[config.mk]
export PLATFORM = asap7
export DESIGN_NAME = mem_copy_engine
export DESIGN_NICKNAME = d
export VERILOG_FILES = /design/src/rtl/mem_copy_pkg.sv /design/src/rtl/mem_copy_engine.sv
export SDC_FILE = /design/constraint.sdc
export NUM_CORES = 1
export LEC_CHECK = 0
export BUFFER_PORTS_ARGS = -buffer_cell BUFx3_ASAP7_75t_R
export CORE_ASPECT_RATIO = 1.4
export CORE_MARGIN = 1
export CORE_UTILIZATION = 55
export CORNER = BC
export DETAILED_ROUTE_END_ITERATION = 16
export GPL_TIMING_DRIVEN = 0
export PLACE_DENSITY = 0.79
export SLEW_MARGIN = 20
export SYNTH_ARGS = -nofsm -noshare
export SYNTH_HDL_FRONTEND = slang
export SYNTH_SLANG_ARGS = --single-unit
[constraint.sdc]
# times in ps, capacitances in fF
create_clock -name clk -period 760 [get_ports clk]
set_clock_uncertainty 20 [all_clocks]
set_input_delay 38 -clock clk [delete_from_list [all_inputs] [get_ports clk]]
set_output_delay 38 -clock clk [all_outputs]
set_load 1 [all_outputs]
[src/rtl/mem_copy_pkg.sv]
// Shared definitions for the byte-wide memory copy/fill engine.
// Holds the FSM state encoding and the operation mode codes.
package mem_copy_pkg;

  typedef enum logic [1:0] {
    IDLE  = 2'd0,
    READ  = 2'd1,
    WRITE = 2'd2,
    DONE  = 2'd3
  } state_t;

  localparam logic MODE_COPY = 1'b0;
  localparam logic MODE_FILL = 1'b1;

endpackage

[src/rtl/mem_copy_engine.sv]
// Memory copy/fill master for the single-port data memory.
// Copies or fills Length bytes, keeping an 8-bit checksum of every byte written.
module mem_copy_engine
  import mem_copy_pkg::*;
#(
  parameter int AW = 8
) (
  input  logic          clk,
  input  logic          ResetN,
  input  logic          Start,
  input  logic          Mode,
  input  logic [AW-1:0] SrcAddr,
  input  logic [AW-1:0] DstAddr,
  input  logic [AW:0]   Length,
  input  logic [7:0]    FillValue,
  output logic          Busy,
  output logic          Done,
  output logic [7:0]    Checksum,
  output logic [AW-1:0] MemAddress,
  output logic          MemRead,
  output logic          MemWrite,
  output logic [7:0]    MemWrData,
  input  logic [7:0]    MemRdData
);

  state_t        r_state;
  logic [AW-1:0] r_src;
  logic [AW-1:0] r_dst;
  logic [AW:0]   r_len;
  logic [AW:0]   r_cnt;
  logic          r_mode;
  logic [7:0]    r_fill;
  logic [7:0]    r_hold;
  logic [7:0]    r_sum;

  logic [7:0]    w_wrData;
  logic          w_last;

  assign w_wrData = (r_mode == MODE_FILL) ? r_fill : r_hold;
  // Counter is AW+1 bits wide so a full-memory transfer (Length = 2**AW) terminates.
  assign w_last   = ((r_cnt + (AW+1)'(1)) == r_len);

  assign Busy     = (r_state == READ) || (r_state == WRITE);
  assign Done     = (r_state == DONE);
  assign Checksum = r_sum;

  always_comb begin
    MemAddress = '0;
    MemRead    = 1'b0;
    MemWrite   = 1'b0;
    MemWrData  = '0;
    case (r_state)
      READ: begin
        MemAddress = r_src;
        MemRead    = 1'b1;
      end
      WRITE: begin
        MemAddress = r_dst;
        MemWrite   = 1'b1;
        MemWrData  = w_wrData;
      end
      default: ;
    endcase
  end

  always_ff @(posedge clk or negedge ResetN) begin
    if (!ResetN) begin
      r_state <= IDLE;
      r_src   <= '0;
      r_dst   <= '0;
      r_len   <= '0;
      r_cnt   <= '0;
      r_mode  <= MODE_COPY;
      r_fill  <= '0;
      r_hold  <= '0;
      r_sum   <= '0;
    end else begin
      case (r_state)
        IDLE: begin
          if (Start) begin
            r_src  <= SrcAddr;
            r_dst  <= DstAddr;
            r_len  <= Length;
            r_mode <= Mode;
            r_fill <= FillValue;
            r_sum  <= '0;
            r_cnt  <= '0;
            if (Length == '0)
              r_state <= DONE;
            else if (Mode == MODE_FILL)
              r_state <= WRITE;
            else
              r_state <= READ;
          end
        end
        READ: begin
          r_hold  <= MemRdData;
          r_state <= WRITE;
        end
        WRITE: begin
          r_sum <= r_sum + w_wrData;
          r_src <= r_src + AW'(1);
          r_dst <= r_dst + AW'(1);
          r_cnt <= r_cnt + (AW+1)'(1);
          if (w_last)
            r_state <= DONE;
          else if (r_mode == MODE_FILL)
            r_state <= WRITE;
          else
            r_state <= READ;
        end
        default: r_state <= IDLE;
      endcase
    end
  end

endmodule

==> flow_summary_export.csv, run 1 <==
group,metric,value,unit
synth,average_cell_area_after_synthesis,0.1428,sq um
pwr,power.static_leakage,37.64,nW
synth,netlist_instances,394,
sta,tns,0,ps
global_route,via_count_of_the_first_global_routing_pass,4318,
clock_tree,postCtsResizedCells,0,
clock_tree,number_of_h_tree_levels,3,
drt,drcViolationCount,0,
clock_tree,cts.reportedPaths.clkPinSlew,17,ps
synth,synth.yosys.seq_area_share,41.10,%
clock_tree,clk_root_buffer_cell,"BUFx4",
drt,initial_drt_pass_iterations,4,
setup_path,worst_ep_arrival_time,287,ps
synth,netlist-cell-type-count,42,
floorplan,ioPinCount,73,
flow_run,max_cap_viol_count,0,
sta,setup_slack,415.3,ps
drt,routed-via-count,4451,
finish,insertedDiodeCount,0,
pwr,power_per_cell_area,11870,nW/um^2
drt,via_per_inst,6.432,
finish,areaGrowthSynthToFinish,32.11,%
global_route,grtUsageTotal,10.98,%
synth,yosysTopAreaCell,"DFFASRHQNx1",
clock_tree,cts_setup_buffers,0,
global_route,grt_start_max_net_pins,62,
floorplan,floorplan.die.height,13.97,um
sta,rsz_0062_raised_after_global_routing,"false",
setup_path,cp_slowest_stage_delay,48,ps
pwr,ir_drop,0.002838,V
synth,synth_common_cells,"DFFASRHQNx1 (61), AO21x1 (56), NOR2x1 (41)",
sta,setup-violations-final,0,
sta,timing.final.hold_violations,7,
setup_path,r2r_cells,12,
sta,final.period_utilization,45.36,%
floorplan,core,100.7,sq um
setup_path,crit_required,702,ps
outcome,status,"finished with violations",
finish,count_of_nets_after_finishing,647,
clock_tree,clock_tree.buffer_depth,2,
place,detailedPlacementHpwl,914.5,um
global_route,grt_first_pass_wirelength,2062,um
min_path,hold_path.class,"in -> async",
finish,multi_input_area,29.52,sq um
synth,synthArstFlopShare,100.0,%
drt,drt-wirelength-per-cell,1.832,um
drt,dr.first_iter.drc_count,145,
setup_path,kind_of_critical_path,"reg -> out",
synth,synth-warning-count,1,
synth,synthFlopType,"DFFASRHQNx1",
synth,yosysMostFrequentCell,"DFFASRHQNx1",
finish,drive_gt1_share,42.05,%
setup_path,setup.reg_to_reg.worst_slack,447,ps
place,numPortBuffers,71,
place,dpl-instance-area,67.67,sq um
floorplan,initial_utilization,55.86,%
setup_path,worst_setup_path_end_kind,"output port",
clock_tree,cts_tree,"built",
setup_path,crit_chain,"BUFx2, NAND2x1, INVx1, BUFx2, AO22x1, BUFx3",
synth,post-synth-top-area-fraction,41.10,%
floorplan,die_width,10.55,um
sta,slew_violations,0,
drt,m2_length,417,um
setup_path,critical_path.slowest_cell,"INVx1",
setup_path,critPathMostFrequentCell,"BUFx2",
finish,filler_instances,557,
place,dp_worst_setup_slack,450.9,ps
sta,slew-limit-headroom,35.62,%
drt,wl_m4,109,um
setup_path,worstPathMaxFanout,10,
drt,ant_nets,0,
outcome,violations_in_the_final_reports,"negative hold slack",
synth,post_synth_main_area_contributors,"DFFASRHQNx1 (41%), AO21x1 (8.7%), NOR2x1 (6.4%)",
finish,final_core_util,73.80,%
sta,worst_slew_pin_slew,206.0,ps
sta,finalHoldWorstSlack,-12.04,ps
drt,routed-wl-m3,692,um
place,place_congestion,0.5721,
global_route,grt_overflow,0,
setup_path,worst_r2r_startpoint,"r_mode",
clock_tree,cts.sink_count,61,
floorplan,die_area,147.3,sq um
sta,fmaxAchievable,2901,MHz
setup_path,setup.worst_path.start,"r_state[1]",
synth,syn-cell-area,56.26,sq um
finish,sequential_cell_area,23.12,sq um
clock_tree,cts_buffers,9,
setup_path,crit_path_start_kind,"flip-flop",
sta,min_period,344.7,ps
setup_path,r2r-end,"Checksum[6]",
floorplan,floorplan.rows,44,
drt,routed_wirelength,1268,um
finish,stdcell_area,74.33,sq um
clock_tree,clock_latency_reported_for_the_late_side_of_the_worst_skew_pair,47,ps
synth,number_of_synthesized_register_bits,61,
## layout by cell type, fill, tap and decap left out, types with 4 or more instances in the layout
cell and n:
AND2x2 17, AND3x1 9, AO21x1 56, AO22x1 6, AO32x1 19, BUFx2 83, BUFx3 73, BUFx4 9
DFFASRHQNx1 61, INVx1 31, NAND2x1 10, NOR2x1 41, OA211x2 5, OA21x2 14, OAI21x1 13, OAI22x1 11
OR2x2 7, OR3x1 15, OR4x1 4, TIEHIx1 61, XNOR2x2 20
## state kept, by name, summed over array words and instances (netlist names)
name	flops
r_src	8
Checksum	8
r_cnt	9
r_state	2
r_hold	8
r_fill	8
r_len	9
r_mode	1
r_dst	8
## layout make-up
cell class	count	area share, %
Buffer	25	2.785
Clock buffer	13	2.413
Timing Repair Buffer	134	14.54
Sequential cell	61	31.11
Tie cell	61	3.590
Tap cell	88	3.452
Clock inverter	3	0.3727
Inverter	33	2.020
Multi-Input combinational cell	274	39.72
## logic make-up (layout without fill, tap and decap cells)
group / count (synthesis) / in the layout / synth area share (%)
compound gates: 132 / 132 / 25.71
xor+xnor: 23 / 23 / 6.582
fa+ha+maj: 6 / 6 / 1.814
buf+inv: 58 / 208 / 6.349
flops: 61 / 61 / 41.10
other cells: 1 / 61 / 0.07774
simple gates: 113 / 113 / 18.37
## power breakdown
part / internal, mW / total [mW] / switching (mW)
combinational: 0.275 / 0.522 / 0.247
clock: 0.0632 / 0.112 / 0.0487
sequential: 0.191 / 0.248 / 0.0577
## worst max-delay path: cells and delay by family (launching register included)
family                 cells  cell delay (ps)
DFF                        1               46
AOI/OAI and AO/OA          1               23
buffers and inverters      4              127
and+or+nand+nor            1               42
## metrics by stage
stage	std cells	power [mW]
final	692	0.8821
after global routing	692	0.9122
after CTS	692	0.8812
after detailed placement	613	0.7637
after global placement	613	0.7559
after floorplan	454	0.6650
## what timing repair did
item                                    CTS  global route
hold buffers                             63             0
endpoints found under the hold margin    76             0
endpoints found under the setup margin    0             0
## routing by layer
metal	track usage [%]	share of wire, %	vias to the layer above
M3	23.79	55	261
M6	0	0	0
M7	0	0	-
M4	2.873	8.6	49
M1	-	-	1718
M2	22.77	33	2423
M5	3.825	3.9	0
## worst max path at each step
stage,to
4_1_cts,MemAddress[0]
2_1_floorplan,Checksum[6]
3_3_place_gp,Checksum[6]
6_report,MemAddress[0]
3_5_place_dp,Checksum[6]
5_1_grt,MemAddress[0]
(Power assumes the default switching activity.)
==> run 2, diff against run 1 <==
--- a/config.mk
+++ b/config.mk
@@ -5,6 +5,7 @@
 export SDC_FILE = /design/constraint.sdc
 export NUM_CORES = 1
 export LEC_CHECK = 0
+export ABC_AREA = 1
 export BUFFER_PORTS_ARGS = -buffer_cell BUFx3_ASAP7_75t_R
 export CORE_ASPECT_RATIO = 1.4
 export CORE_MARGIN = 1
==> constraint.sdc (replaced) <==
# times in ps, capacitances in fF
create_clock -name clk -period 353 [get_ports clk]
set_clock_uncertainty 20 [all_clocks]
set_input_delay 17.65 -clock clk [delete_from_list [all_inputs] [get_ports clk]]
set_output_delay 17.65 -clock clk [all_outputs]
set_load 1 [all_outputs]
==> run 2 against run 1 <==
  * First-iteration DRC count down 31%
  * Via count is 16% higher
  * Critical path depth is the same
  * Final cell count up 16%
  * Worst setup slack got worse by 360 ps
  * Die area grew 0.32%
  * Utilization rose by 6.1 points
  * Global-route usage is 1.5 points higher
  * Final area rose by 9.0%
  * Highest routed layer is now M6
  * The flow now finishes without violations
==> flow_summary_export.csv, run 2 <==
group,metric,value,unit
floorplan,floorplan.die.height,13.99,um
finish,most_frequent_standard_cell_in_the_layout_excluding_fill_and_tap_cells,"BUFx2",
synth,syn-cell-area,56.48,sq um
min_path,hold_path_depth,5,
synth,synth.yosys.seq_area_share,40.94,%
pwr,p_comb_share,60.5,%
pwr,clkPwrFrac,13.2,%
synth,yosysMostFrequentCell,"INVx1",
clock_tree,cts_tree,"built",
finish,top_regs,"r_cnt x9, r_len x9",
setup_path,worstPathMaxFanout,10,
min_path,worst_hold_startpoint,"Length[6]",
setup_path,r2r-end,"Checksum[6]",
pwr,intPower,1.135,mW
synth,synthArstFlopShare,100.0,%
synth,synth_common_cells,"INVx1 (62), DFFASRHQNx1 (61), NOR2x1 (47)",
clock_tree,number_of_h_tree_levels,3,
sta,setup-violations-final,0,
setup_path,crit_required,315,ps
finish,insertedDiodeCount,0,
finish,count_of_nets_after_finishing,757,
sta,worst_slew_pin_slew,210.5,ps
sta,min_period,296.9,ps
synth,post-synth-top-area-fraction,40.94,%
finish,areaGrowthSynthToFinish,43.42,%
synth,synth-compound-area-share,24.86,%
finish,mostFrequentLayoutCells,"BUFx2 (166), BUFx3 (72), INVx1 (62), DFFASRHQNx1 (61), TIEHIx1 (61)",
synth,synth-xor-area-share,3.691,%
sta,tns,0,ps
sta,rsz_0062_raised_after_global_routing,"false",
place,numPortBuffers,72,
synth,synthFlopType,"DFFASRHQNx1",
global_route,grt_start_max_net_pins,62,
sta,fmaxAchievable,3369,MHz
global_route,grtUsageTotal,12.48,%
synth,netlist-cell-type-count,36,
drt,routed_wirelength,1525,um
clock_tree,clock_latency_reported_for_the_late_side_of_the_worst_skew_pair,47,ps
global_route,via_count_of_the_first_global_routing_pass,5035,
pwr,ir_drop,0.005685,V
synth,netlist_instances,417,
clock_tree,clock_tree.buffer_depth,2,
clock_tree,cts_buffers,9,
sta,final.period_utilization,84.10,%
sta,slew_violations,0,
drt,initial_drt_pass_iterations,4,
floorplan,die_area,147.8,sq um
finish,final_core_util,79.92,%
pwr,power.static_leakage,41.24,nW
setup_path,kind_of_critical_path,"reg -> out",
place,place_congestion,0.5394,
pwr,power_per_cell_area,23780,nW/um^2
floorplan,initial_utilization,55.73,%
setup_path,r2r_cells,11,
flow_run,max_cap_viol_count,0,
synth,combinational_family_with_the_most_area_after_synthesis,"compound AO/OA/AOI/OAI gates",
floorplan,floorplan.rows,44,
setup_path,worst_ep_arrival_time,259,ps
global_route,grt_first_pass_wirelength,2324,um
synth,number_of_synthesized_register_bits,61,
clock_tree,postCtsResizedCells,0,
floorplan,die_width,10.56,um
sta,slew-limit-headroom,34.21,%
sta,timing.final.hold_violations,0,
floorplan,ioPinCount,73,
drt,ant_nets,0,
drt,routed-via-count,5162,
drt,via_per_inst,6.436,
clock_tree,hold_buffers,131,
min_path,hold_end,"r_len[6]",
synth,post_synth_and_or_nand_nor_area_fraction,20.83,%
drt,drcViolationCount,0,
floorplan,core,101.4,sq um
clock_tree,clk_root_buffer_cell,"BUFx4",
setup_path,setup.reg_to_reg.worst_slack,74,ps
synth,synth_fa_ha_area_share,1.316,%
min_path,hold_path.class,"in -> reg",
drt,drt-wirelength-per-cell,1.901,um
clock_tree,cts_setup_buffers,0,
place,detailedPlacementHpwl,929.6,um
clock_tree,cts.sink_count,61,
outcome,status,"complete, no violations",
pwr,switching_share,41.06,%
finish,drive_gt1_share,43.28,%
pwr,net_switching_power_figure,0.7909,mW
setup_path,crit_path_start_kind,"flip-flop",
clock_tree,cts.reportedPaths.clkPinSlew,16,ps
global_route,grt_overflow,0,
synth,synth-warning-count,1,
setup_path,worst_r2r_startpoint,"r_mode",
pwr,seq_power_share,26.3,%
synth,yosysTopAreaCell,"DFFASRHQNx1",
setup_path,worst_setup_path_end_kind,"output port",
synth,average_cell_area_after_synthesis,0.1355,sq um
synth,post_synth_main_area_contributors,"DFFASRHQNx1 (41%), NOR2x1 (7.3%), AO21x1 (7.0%)",
drt,dr.first_iter.drc_count,100,
[run 2: cell types whose count changed in the layout (fill, tap and decap cells not counted), sizes merged, moves of 12 or more]
cell	before	now
XNOR2	21	4
BUF	172	256
NAND2	10	30
OR3	15	2
AOI21	1	14
INV	36	67
AO21	57	45
[run 2: cells by family (layout without fill, tap and decap cells)]
group | count (synthesis) | count (layout)
other | 1 | 61
AND/OR/NAND/NOR | 124 | 124
buffers and inverters | 86 | 323
flip-flops | 61 | 61
adder cells (fa/ha/maj) | 4 | 4
XOR/XNOR | 13 | 13
AO/OA/AOI/OAI | 128 | 128
[run 2: worst max path at each step]
stage	startpoint	cells past startpoint	endpoint
floorplan	r_mode	10	Checksum[6]
global route	r_state[0]	6	MemWrData[2]
CTS	r_state[0]	6	MemWrData[1]
finish	r_state[0]	6	MemWrData[2]
detailed placement	r_mode	11	Checksum[6]
global placement	r_mode	11	Checksum[6]
[run 2: per-layer routing]
layer | track usage, % | routed length (um)
M5 | 3.740 | 57
M2 | 23.96 | 428
M4 | 3.149 | 174
M6 | 0 | 1
M3 | 29.12 | 864
M7 | 0 | 0
[run 2: cell type report]
class	count	area, sq um
Fill cell	447	20.35
Clock inverter	1	0.07290
Sequential cell	61	23.12
Tap cell	88	2.566
Tie cell	61	2.668
Timing Repair Buffer	221	17.16
Clock buffer	15	2.100
Inverter	66	2.974
Multi-Input combinational cell	269	28.64
Buffer	20	1.706
[run 2: worst max-delay path: stages, from the launching register on]
cell	delay, ps
DFFASRHQNx1	57
INVx1	22
NOR2x1	30
BUFx2	37
BUFx4	33
AND2x2	18
BUFx3	13
[run 2: power groups by stage]
stage	clock [mW]	combinational, mW	sequential [mW]
floorplan	0	0.832	0.497
global placement	0	1.01	0.507
detailed placement	0	1.02	0.508
CTS	0.253	1.14	0.503
global route	0.261	1.21	0.511
finish	0.254	1.17	0.506
[run 2: metrics by stage]
step           cells  area, sq um  hold WS (ps)  setup slack, ps  total power [mW]
5_1_grt          802        81.01        0.1892            48.71             1.980
4_1_cts          784        79.69        -3.379            59.88             1.895
6_report         802        81.01        0.8930            56.14             1.926
3_5_place_dp     637        67.97         11.75            83.40             1.532
3_3_place_gp     637        67.97         11.48            85.24             1.516
2_1_floorplan    477        59.11        -19.25            95.18             1.329
